## config.mk

```make
export PLATFORM = ihp-sg13g2
export DESIGN_NAME = display_scanner
export DESIGN_NICKNAME = d
export VERILOG_FILES = /design/src/rtl/display_scanner.sv
export SDC_FILE = /design/constraint.sdc
export NUM_CORES = 1
export LEC_CHECK = 0
export ABC_AREA = 1
export BUFFER_PORTS_ARGS = -buffer_cell sg13g2_buf_2
export CAP_MARGIN = 25
export CORE_AREA = 20 20 116 110
export DETAILED_ROUTE_END_ITERATION = 12
export DIE_AREA = 0 0 136 130
export PLACE_DENSITY = 0.8
export SLEW_MARGIN = 20
export SYNTH_ARGS = -nofsm -noshare
export SYNTH_HDL_FRONTEND = slang
export SYNTH_SLANG_ARGS = --single-unit
```

## constraint.sdc

```tcl
create_clock -name clk -period 1.6 [get_ports clk]
set_input_delay 0.32 -clock clk [delete_from_list [all_inputs] [get_ports clk]]
set_output_delay 0.32 -clock clk [all_outputs]
set_load 0.03 [all_outputs]
```

## src/rtl/display_scanner.sv

```systemverilog
`default_nettype none
// ============================================================================
// display_scanner : time-multiplexed 7-segment scan controller with paged
//                   digit banks, LZ blanking, dead time and PWM brightness.
// Revision        : 1.0
// ============================================================================
module display_scanner #(
  parameter int NUM_DIGITS   = 8,
  parameter int NUM_PAGES    = 2,
  parameter int SCAN_DIV     = 2048,
  parameter int BLANK_CYCLES = 16,
  parameter int BRIGHT_W     = 4
) (
  input  logic                                              clk,
  input  logic                                              rst_n,
  input  logic [NUM_PAGES*NUM_DIGITS*4-1:0]                 digits,
  input  logic [NUM_PAGES*NUM_DIGITS-1:0]                   dp_mask,
  input  logic [((NUM_PAGES > 1) ? $clog2(NUM_PAGES) : 1)-1:0] page_sel,
  input  logic                                              lz_suppress,
  input  logic [BRIGHT_W-1:0]                               brightness,
  output logic [NUM_DIGITS-1:0]                             an,
  output logic [3:0]                                        digit_out,
  output logic                                              dp_n,
  output logic                                              blank,
  output logic                                              frame_tick
);

  localparam int PRE_W   = $clog2(SCAN_DIV);
  localparam int SLOT_W  = $clog2(NUM_DIGITS);
  localparam int PAGE_W  = (NUM_PAGES > 1) ? $clog2(NUM_PAGES) : 1;

  logic [PRE_W-1:0]      presc_q, presc_d;
  logic [SLOT_W-1:0]     slot_q, slot_d;
  logic [PAGE_W-1:0]     page_q, page_d;

  logic [NUM_DIGITS-1:0] an_q, an_d;
  logic [3:0]            digit_q, digit_d;
  logic                  dp_q, dp_d;
  logic                  blank_q, blank_d;
  logic                  tick_q, tick_d;

  logic [3:0]            nib_sel;
  logic                  dp_sel;
  logic                  upper_zero;
  logic                  dead, pwm_off, suppressed, off;

  // Page requests are only honoured as the last slot of a frame wraps.
  always_comb begin
    presc_d = presc_q + PRE_W'(1);
    slot_d  = slot_q;
    page_d  = page_q;
    if (presc_q == PRE_W'(SCAN_DIV - 1)) begin
      if (slot_q == SLOT_W'(NUM_DIGITS - 1)) begin
        slot_d = '0;
        if ({1'b0, page_sel} < (PAGE_W + 1)'(NUM_PAGES)) begin
          page_d = page_sel;
        end
      end else begin
        slot_d = slot_q + SLOT_W'(1);
      end
    end
  end

  always_comb begin
    nib_sel    = '0;
    dp_sel     = 1'b0;
    upper_zero = 1'b1;
    for (int p = 0; p < NUM_PAGES; p++) begin
      if (PAGE_W'(p) == page_q) begin
        for (int d = 0; d < NUM_DIGITS; d++) begin
          if (SLOT_W'(d) == slot_q) begin
            nib_sel = digits[(p*NUM_DIGITS + d)*4 +: 4];
            dp_sel  = dp_mask[p*NUM_DIGITS + d];
          end
          if ((SLOT_W'(d) >= slot_q) && (digits[(p*NUM_DIGITS + d)*4 +: 4] != 4'h0)) begin
            upper_zero = 1'b0;
          end
        end
      end
    end
  end

  assign dead       = (presc_q < PRE_W'(BLANK_CYCLES));
  assign pwm_off    = (brightness != '1) && (presc_q[PRE_W-1 -: BRIGHT_W] >= brightness);
  assign suppressed = lz_suppress && (slot_q != '0) && upper_zero;
  assign off        = dead | pwm_off | suppressed;

  always_comb begin
    an_d    = off ? '1 : ~(NUM_DIGITS'(1) << slot_q);
    digit_d = nib_sel;
    dp_d    = off ? 1'b1 : ~dp_sel;
    blank_d = off;
    tick_d  = (presc_q == '0) && (slot_q == '0);
  end

  always_ff @(posedge clk or negedge rst_n) begin
    if (!rst_n) begin
      presc_q <= '0;
      slot_q  <= '0;
      page_q  <= '0;
      an_q    <= '1;
      digit_q <= '0;
      dp_q    <= 1'b1;
      blank_q <= 1'b1;
      tick_q  <= 1'b0;
    end else begin
      presc_q <= presc_d;
      slot_q  <= slot_d;
      page_q  <= page_d;
      an_q    <= an_d;
      digit_q <= digit_d;
      dp_q    <= dp_d;
      blank_q <= blank_d;
      tick_q  <= tick_d;
    end
  end

  assign an         = an_q;
  assign digit_out  = digit_q;
  assign dp_n       = dp_q;
  assign blank      = blank_q;
  assign frame_tick = tick_q;

endmodule
`default_nettype wire
```

Word level (Yosys, flattened, before mapping)
Index checks and enable logic that the tools add are counted.
- memory bits (read-only): 0
- bits in registers: 30
- RAM bits: 0
- latch bits: 0
- memories: 0
- bitwise gates (word level): 4
- div/mod/pow operators: 0
- add/sub/neg operators: 2
- equality and inequality tests: 10
- reduce and logical (&&, ||, !) cells: 38
- mux-type cells: 57
- $mul: 0
- magnitude comparators: 9
- shift-type cells: 1
- operator list (kind ; count):
    4-bit two-way mux ; 18
    4-bit nonzero test ; 16
    1-bit two-way mux ; 37
    1-bit logical AND ; 18
    3-bit == test, first input constant ; 4
    11-bit by 1-bit adder with 11-bit output, second input constant ; 1
    11-bit == test, second input constant ; 1
    11-bit zero test ; 1
    11-bit by 5-bit < comparator with 1-bit output, second input constant ; 1
    3-bit >= comparator, first input constant ; 3
    8-bit two-way mux ; 1
    8-bit NOT ; 1
    1-bit by 3-bit << shifter with 8-bit output, first input constant ; 1
    2-bit by 3-bit == test with 1-bit output, first input constant ; 2
    1-bit by 3-bit >= comparator with 1-bit output, first input constant ; 2
    2-bit by 3-bit >= comparator with 1-bit output, first input constant ; 2
    4-bit >= comparator ; 1
    4-bit inequality test, second input constant ; 1
    3-bit by 1-bit adder with 3-bit output, second input constant ; 1
    1-bit by 3-bit == test with 1-bit output, first input constant ; 1
    3-bit == test, second input constant ; 1
    3-bit zero test ; 1
    3-bit two-way mux ; 1
    3-bit nonzero test ; 1
    3 further kinds ; 4

Longest topological paths before layout
Gate-level depths: netlist of the first run.
- depth in word-level cells: 23
- mapped depth: 21
- mapped depth without buffers: 19

Worst setup path before layout of the first run
OpenSTA, ideal clock, no wires.
- kind: reg2reg
- from: register slot_q[2]
- to: register digit_q[2] (netlist: digit_out[2])
- path slack: 0.326 ns
- data arrival time: 1.157 ns
- path buffers: 2
- cell stages (with the launch flop): 21
- required time: 1.483 ns
- path through: dfrbpq_1 -> buf_16 -> nand2_1 -> nor2_2 -> buf_4 -> nand2_1 -> nand2_1 -> nor2_1 -> nand2_1 -> nand2_2 -> nand2_1 -> nand2_1 -> nand2_1 -> nand2_1 -> nand2_1 -> nand2_1 -> nand2_1 -> nand2_1 -> nand2_1 -> nand2_1 -> nand2_1
- cells in the longest elaborated chain, start to end: 19
- elaborated cells on any way between the ends: 26
- those cells by class: eq/ne (7); mux (18); reduce/logical (1)
- RTL lines (item ; line ; text):
    from (decl) ; 33 ; logic [SLOT_W-1:0] slot_q, slot_d;
    from (signal assigned) ; 108 ; slot_q <= slot_d;
    3-bit zero test ; 71 ; if (SLOT_W'(d) == slot_q) begin
    4-bit two-way mux (8 in a row) ; 71 ;
    4-bit two-way mux ; 69 ; if (PAGE_W'(p) == page_q) begin
    4-bit two-way mux (8 in a row) ; 71 ;
    4-bit two-way mux * ; 69 ;
    via digit_d[2] ; 37 ; logic [3:0] digit_q, digit_d;
    to (signal assigned) ; 111 ; digit_q <= digit_d;
    to (decl) ; 37 ;
The timed path passes the listed nets; every way through them passes the cells marked *.
A chain may end at the register's enable or synchronous reset.

Final worst setup path of the first run
- from: register slot_q[0]
- to: register digit_q[3] (netlist: digit_out[3])
The elaborated chain is that of the path after synthesis.

==> out/metrics.csv, run 1 <==
stage;metric;value;unit
run_status;status;completed;
synth;synth.top_cells.by_count;nand2_1, inv_1, dfrbpq_1;
synth;synth_most_common_cell;nand2_1;
cts;clockBufferDepth;2;
route;num_vias;2640;
cts;cts_tree;done;
sta;skew;2.12;ps
worst_setup_path;path_max_fanout;7;
floorplan;core_area;8300;sq um
cts;cts_made_buffers;9;
layout;layout.nets;548;
synth;synth.distinct_cells;28;
synth;synth_nets;408;
power;clkPwrFrac;0.247;
route;wirelength;11.4;mm
job;maxCapViolations;0;
route;drt_iter0_markers;170;
sta;fin_crit_sh;0.929;
synth;ys_seq_elements;30;
synth;synth.top_cell.area_share;0.362;
floorplan;fp.dieW;136;um
route;wire_per_inst;24.9;um
floorplan;n_tap_cell;0;
power;peakVddDrop;1860;uV
worst_setup_path;endpoint_kind;register;
synth;synth_flop_cell;dfrbpq_1;
sta;hold_violations;0;
power;sequentialPowerShare;0.653;
layout;layout-drive-gt1-share;0.309;
worst_setup_path;r2r_setup_slack;110;ps
synth;synth_cells;320;
sta;min_period;1490;ps
floorplan;die_area;17700;sq um
cts;clk_pin_slew;40;ps
synth;syn_area;4060;sq um
grt;grtUsagemetal2;0.207;
layout;stdcell_count;460;
route;ant_nets;0;
worst_setup_path;worstPathArrival;1580;ps
floorplan;initial_core_util;0.488;
sta;finalSetupViolations;0;
layout;fin_util;0.635;
worst_setup_path;cpPeakStageDelay;200;ps
placed_design;dp.cells;439;
cts;insertion_delay;210;ps
power;p_leak;216;nW
cts;cts.sinks;30;
layout;n_antenna_cell;0;
worst_setup_path;cp_slowest_cell;nand2_1;
sta;max_freq;0.673;GHz
synth;synth_area_leaders;dfrbpq_1, nand2_1, a21oi_1, inv_1, nand3_1;
placed_design;post-place-ws;83.5;ps
power;p_comb_frac;0.100;
grt;grt_pass1_wl;17.0;mm
grt;grt_pass1_vias;2684;
worst_hold_path;min_path_type;input pin to register;
layout;area_growth;30.1;%
sta;tightestPinTransition;225;ps
route;via_per_inst;5.74;
floorplan;row_count;23;
placed_design;place_congestion;0.592;
sta;layout_setup_ws;113;ps
worst_setup_path;crit_path_start_kind;register;
worst_setup_path;crit_type;register to register;
cts;htreeDepth;3;
power;p_sw_frac;0.160;
worst_setup_path;cp_data_required_time;1690;ps
worst_setup_path;crit_path_cell_trace;buf_4, nor2_1, nand2_1, inv_1, a22oi_1, a221oi_1, o21ai_1, a21oi_1, a21o_1;
grt;grt_usage;0.0871;
sta;finalSetupTns;0;ps
synth;seq_area_frac_synth;0.362;
grt;grt_max_degree;9;
floorplan;io_pins;103;
sta;drv_fanout;0;
placed_design;io_buffers;102;
layout;nFillCells;466;
synth;yosys.area.top_type;dfrbpq_1;
cts;cts_root_buf;buf_4;
grt;grt.overflow.total;0;
sta;report.final.slew_viol_count;0;
synth;yosysWarningCount;1;
placed_design;post-dp-hpwl;9.81;mm
grt;antenna_found_initial;0;
power;p_sw;0.000245;W
synth;avgSynthCellArea;12.7;sq um
route;first_pass_iters;4;
sta;relSlewSlack;0.910;
sta;rsz0062_at_grt;false;
sta;timing.hold.ws;276;ps
grt;grtUsagemetal4;0;
grt;grt-busiest-layer;Metal2;
power;power_density;290;nW/um^2
power;internal-power;0.00129;W
floorplan;die_y;130;um
route;drc_errors;0;
grt;grtUsagemetal3;0.146;
critical path: cells and delay by family (launching register included):
| family | cells | cell delay (ps) |
|---|---|---|
| simple gates | 2 | 340 |
| buf+inv | 2 | 280 |
| compound gates | 5 | 560 |
| flops | 1 | 190 |
cell families (layout without fill, tap and decap cells):
| family | after synthesis | after routing | synth area share |
|---|---|---|---|
| AOI/OAI and AO/OA | 57 | 57 | 0.139 |
| xor gates and xnor gates | 11 | 11 | 0.0394 |
| buffers and inverters | 49 | 189 | 0.0935 |
| DFF | 30 | 30 | 0.362 |
| and+or+nand+nor | 173 | 173 | 0.366 |
layout make-up:
type / instances / area [sq um] / area share
clock buffers: 9 / 131 / 0.0248
multi-input cells: 241 / 2210 / 0.420
flip-flops and latches: 30 / 1470 / 0.279
inverters: 42 / 245 / 0.0464
repair buffers: 136 / 1200 / 0.228
clock inverters: 2 / 10.9 / 0.00206
registers in the layout (all words and copies together) (netlist names):
name,count
blank,1
frame_tick,1
an,8
page_q,1
dp_n,1
slot_q,3
presc_q,11
digit_out,4
power by group through the flow:
stage,logic [W],clock network [W],registers [W]
6_report,0.000153,0.000379,0.000999
5_1_grt,0.000165,0.000415,0.000999
4_1_cts,0.000151,0.000382,0.000999
3_5_place_dp,0.000150,0,0.00101
3_3_place_gp,0.000148,0,0.00101
2_1_floorplan,0.0000380,0,0.00101
through the flow:
stage               cell area, sq um  total power (W)
finish                          5280          0.00153
global route                    5280          0.00158
CTS                             5170          0.00153
detailed placement              5030          0.00116
global placement                5030          0.00116
floorplan                       4060          0.00105
placed cells by master (no fill, tap or decap), types with 3 or more instances in the layout:
cell,n
buf_2,106
nand2_1,76
inv_1,39
dfrbpq_1,28
buf_1,28
a21oi_1,23
nor2_1,22
nand3_1,20
o21ai_1,17
xnor2_1,11
a22oi_1,10
nor4_1,10
buf_4,10
nand2b_1,9
nor2_2,8
nand4_1,6
nand2_2,6
nor2b_1,5
a21o_1,5
inv_2,3
nor3_1,3
nor3_2,3
final timing paths:
kind	cells past startpoint	from	endpoint
max in group asynchronous	2	rst_n	presc_q[0]$_DFF_PN0_
min reg2reg	1	presc_q[0]$_DFF_PN0_	presc_q[0]$_DFF_PN0_
max reg2reg	9	slot_q[0]$_DFFE_PN0P_	digit_out[3]$_DFF_PN0_
min	3	page_sel	page_q$_DFFE_PN0P_
min in group asynchronous	1	rst_n	blank$_DFF_PN1_
max	9	slot_q[0]$_DFFE_PN0P_	digit_out[3]$_DFF_PN0_
routing by layer:
layer | wire length [um] | vias up
Metal1 | - | 1361
Metal2 | 5540 | 1202
Metal3 | 5430 | 77
Metal4 | 466 | 0
Metal5 | 0 | -
what timing repair did:
| item | CTS | global route |
|---|---|---|
| hold buffers | 0 | 0 |
| setup buffers | 0 | 10 |
| setup endpoints to repair | 0 | 5 |
| gates resized for setup | 0 | 7 |
No activity file was read; power rests on OpenSTA's default activity.
==> run 2: changes to the inputs <==
--- a/config.mk
+++ b/config.mk
@@ -11,6 +11,7 @@
 export CORE_AREA = 20 20 116 110
 export DETAILED_ROUTE_END_ITERATION = 12
 export DIE_AREA = 0 0 136 130
+export GPL_TIMING_DRIVEN = 0
 export PLACE_DENSITY = 0.8
 export SLEW_MARGIN = 20
 export SYNTH_ARGS = -nofsm -noshare
==> run 2 against run 1 <==
  * Sequential power about the same
  * Maximum frequency decreased by 3.9%
  * Clock skew up 2.3 ps
  * Critical path type unchanged
==> out/metrics.csv, run 2 (synthesized netlist as in run 1, its figures left out) <==
stage;metric;value;unit;change
floorplan;die_area;17700;sq um;unchanged
cts;hold_buffers;0;;unchanged
sta;relSlewSlack;0.910;;about the same
grt;grt.overflow.total;0;;unchanged
cts;cts.sinks;30;;unchanged
power;peakVddDrop;4260;uV;+130%
layout;final_cell_mix;buf_2, nand2_1, inv_1;;
grt;grt_max_degree;9;;unchanged
route;wl_metal4;894;um;+92%
route;num_vias;2788;;+5.6%
power;power_density;273;nW/um^2;-6.0%
route;metal2Wirelength;5.71;mm;+3.1%
layout;area_growth;38.3;%;
sta;timing.hold.ws;273;ps;-3.48 ps
floorplan;core_area;8300;sq um;unchanged
sta;tightestPinTransition;226;ps;+1.43 ps
route;via_per_inst;5.96;;+3.8%
cts;cts_tree;done;;
sta;rsz0062_at_grt;true;;
worst_hold_path;min_path_type;register to register;;
layout;multi_input_area;2280;sq um;+3.0%
layout;layout-drive-gt1-share;0.380;;+0.0716
sta;min_period;1550;ps;+61.1 ps
worst_setup_path;crit_type;register to register;;
power;clkPwrFrac;0.244;;-0.003
layout;largest_reg_flops;11;;unchanged
sta;finalSetupTns;0;ps;unchanged
route;wl_metal3;5.55;mm;+2.2%
worst_setup_path;path_max_fanout;8;;+1
floorplan;die_y;130;um;unchanged
power;p_sw;0.000242;W;-1.5%
power;sequentialPowerShare;0.653;;about the same
power;internal-power;0.00129;W;+0.17%
worst_setup_path;reg2reg_depth;23;;+14
run_status;status;completed;;
power;power.total;0.00153;W;-0.10%
sta;skew;4.40;ps;+2.28 ps
route;wirelength;12.2;mm;+6.4%
power;p_comb_frac;0.103;;+0.003
worst_setup_path;worstPathArrival;1640;ps;+60 ps
route;wire_per_inst;26.0;um;+4.6%
placed_design;post-dp-hpwl;9.97;mm;+1.6%
placed_design;place_congestion;0.591;;-0.17%
route;drt_iter0_markers;246;;+45%
power;p_sw_frac;0.158;;-0.00225
floorplan;fp.dieW;136;um;unchanged
layout;regMostFlops;presc_q;;
layout;n_antenna_cell;0;;unchanged
job;maxCapViolations;0;;unchanged
floorplan;io_pins;103;;unchanged
sta;drv_fanout;0;;unchanged
worst_hold_path;whs_path_depth;1;;-2
cts;insertion_delay;210;ps;about the same
sta;finalSetupViolations;0;;unchanged
layout;final_common_cell;buf_2;;
layout;layout.nets;556;;+1.5%
route;first_pass_iters;4;;unchanged
cts;htreeDepth;3;;unchanged
placed_design;io_buffers;102;;unchanged
route;ant_nets;0;;unchanged
route;drc_errors;0;;unchanged
grt;grt_usage;0.0927;;+0.00555
floorplan;n_tap_cell;0;;unchanged
layout;fin_util;0.675;;+0.0400
worst_setup_path;crit_path_start_kind;register;;
sta;max_freq;0.646;GHz;-3.9%
cts;cts_made_buffers;9;;unchanged
grt;grt_pass1_vias;2750;;+2.5%
layout;regArea;1480;sq um;+0.12%
floorplan;initial_core_util;0.488;;unchanged
cts;clockBufferDepth;2;;unchanged
cts;clk_pin_slew;40;ps;about the same
worst_setup_path;cp_data_required_time;1690;ps;about the same
sta;fin_crit_sh;0.967;;+0.0382
floorplan;row_count;23;;unchanged
worst_setup_path;endpoint_kind;register;;
layout;nFillCells;458;;-1.7%
cts;cts_root_buf;buf_4;;
sta;hold_violations;0;;unchanged
grt;grt_pass1_wl;18.2;mm;+6.5%
power;p_leak;204;nW;-5.6%
grt;antenna_found_initial;0;;unchanged
sta;report.final.slew_viol_count;0;;unchanged
[run 2: cell type report]
type / count / share of cell area
plain buffers: 6 / 0.0239
flip-flops and latches: 30 / 0.263
multi-input cells: 241 / 0.407
clock inverters: 2 / 0.00194
clock buffers: 9 / 0.0233
repair buffers: 138 / 0.235
inverters: 42 / 0.0463
[run 2: per-layer routing]
layer / vias up / global-route usage / part of all wire
Metal2: 1255 / 0.222 / 0.47
Metal1: 1381 / - / -
Metal3: 148 / 0.152 / 0.46
Metal5: - / 0 / 0.00058
Metal4: 4 / 0.00308 / 0.073
[run 2: power groups by stage]
stage / Sequential [W] / Combinational [W] / Clock [W]
floorplan: 0.00101 / 0.0000380 / 0
global placement: 0.00101 / 0.000145 / 0
detailed placement: 0.00101 / 0.000151 / 0
CTS: 0.000999 / 0.000152 / 0.000380
global route: 0.000999 / 0.000170 / 0.000412
finish: 0.00100 / 0.000158 / 0.000373
[run 2: worst paths after layout]
check                                       from                endpoint  slack, ps
min in group asynchronous                  rst_n    presc_q[9]$_DFF_PN0_        380
hold / removal              presc_q[0]$_DFF_PN0_    presc_q[0]$_DFF_PN0_        270
max in group asynchronous                  rst_n    presc_q[5]$_DFF_PN0_        670
setup / recovery           slot_q[1]$_DFFE_PN0P_  digit_out[2]$_DFF_PN0_         50
hold reg to reg             presc_q[0]$_DFF_PN0_    presc_q[0]$_DFF_PN0_        270
setup reg to reg           slot_q[1]$_DFFE_PN0P_  digit_out[2]$_DFF_PN0_         50
[run 2: timing repair]
item	CTS	global route
setup buffers	10	13
setup endpoints to repair	13	14
gates resized for setup	23	33
pin swaps	6	13
[run 2: metrics by stage]
| stage | instance area [sq um] | cells | worst slack [ps] |
|---|---|---|---|
| after floorplan | 4060 | 320 | 326 |
| after global placement | 4980 | 422 | 27.0 |
| after detailed placement | 5080 | 436 | -371 |
| after CTS | 5370 | 456 | 3.62 |
| after global routing | 5610 | 468 | -52.1 |
| final | 5610 | 468 | 52.3 |
[run 2: worst max-delay path, cell delays in order (launching register included)]
cell and delay (ps):
dfrbpq_2 190, buf_8 70, buf_8 80, inv_2 40
nand2_2 60, nor2_2 90, buf_8 90, buf_8 70
nand2_1 40, nand2_1 50, nor2_2 40, nand2_2 30
nand2_2 70, nand2_1 60, nand2_2 50, nand2_2 40
nand2_2 50, nand2_2 40, nand2_2 50, nand2_2 40
nand2_2 50, nand2_1 50, nand2_2 50, nand2_2 40
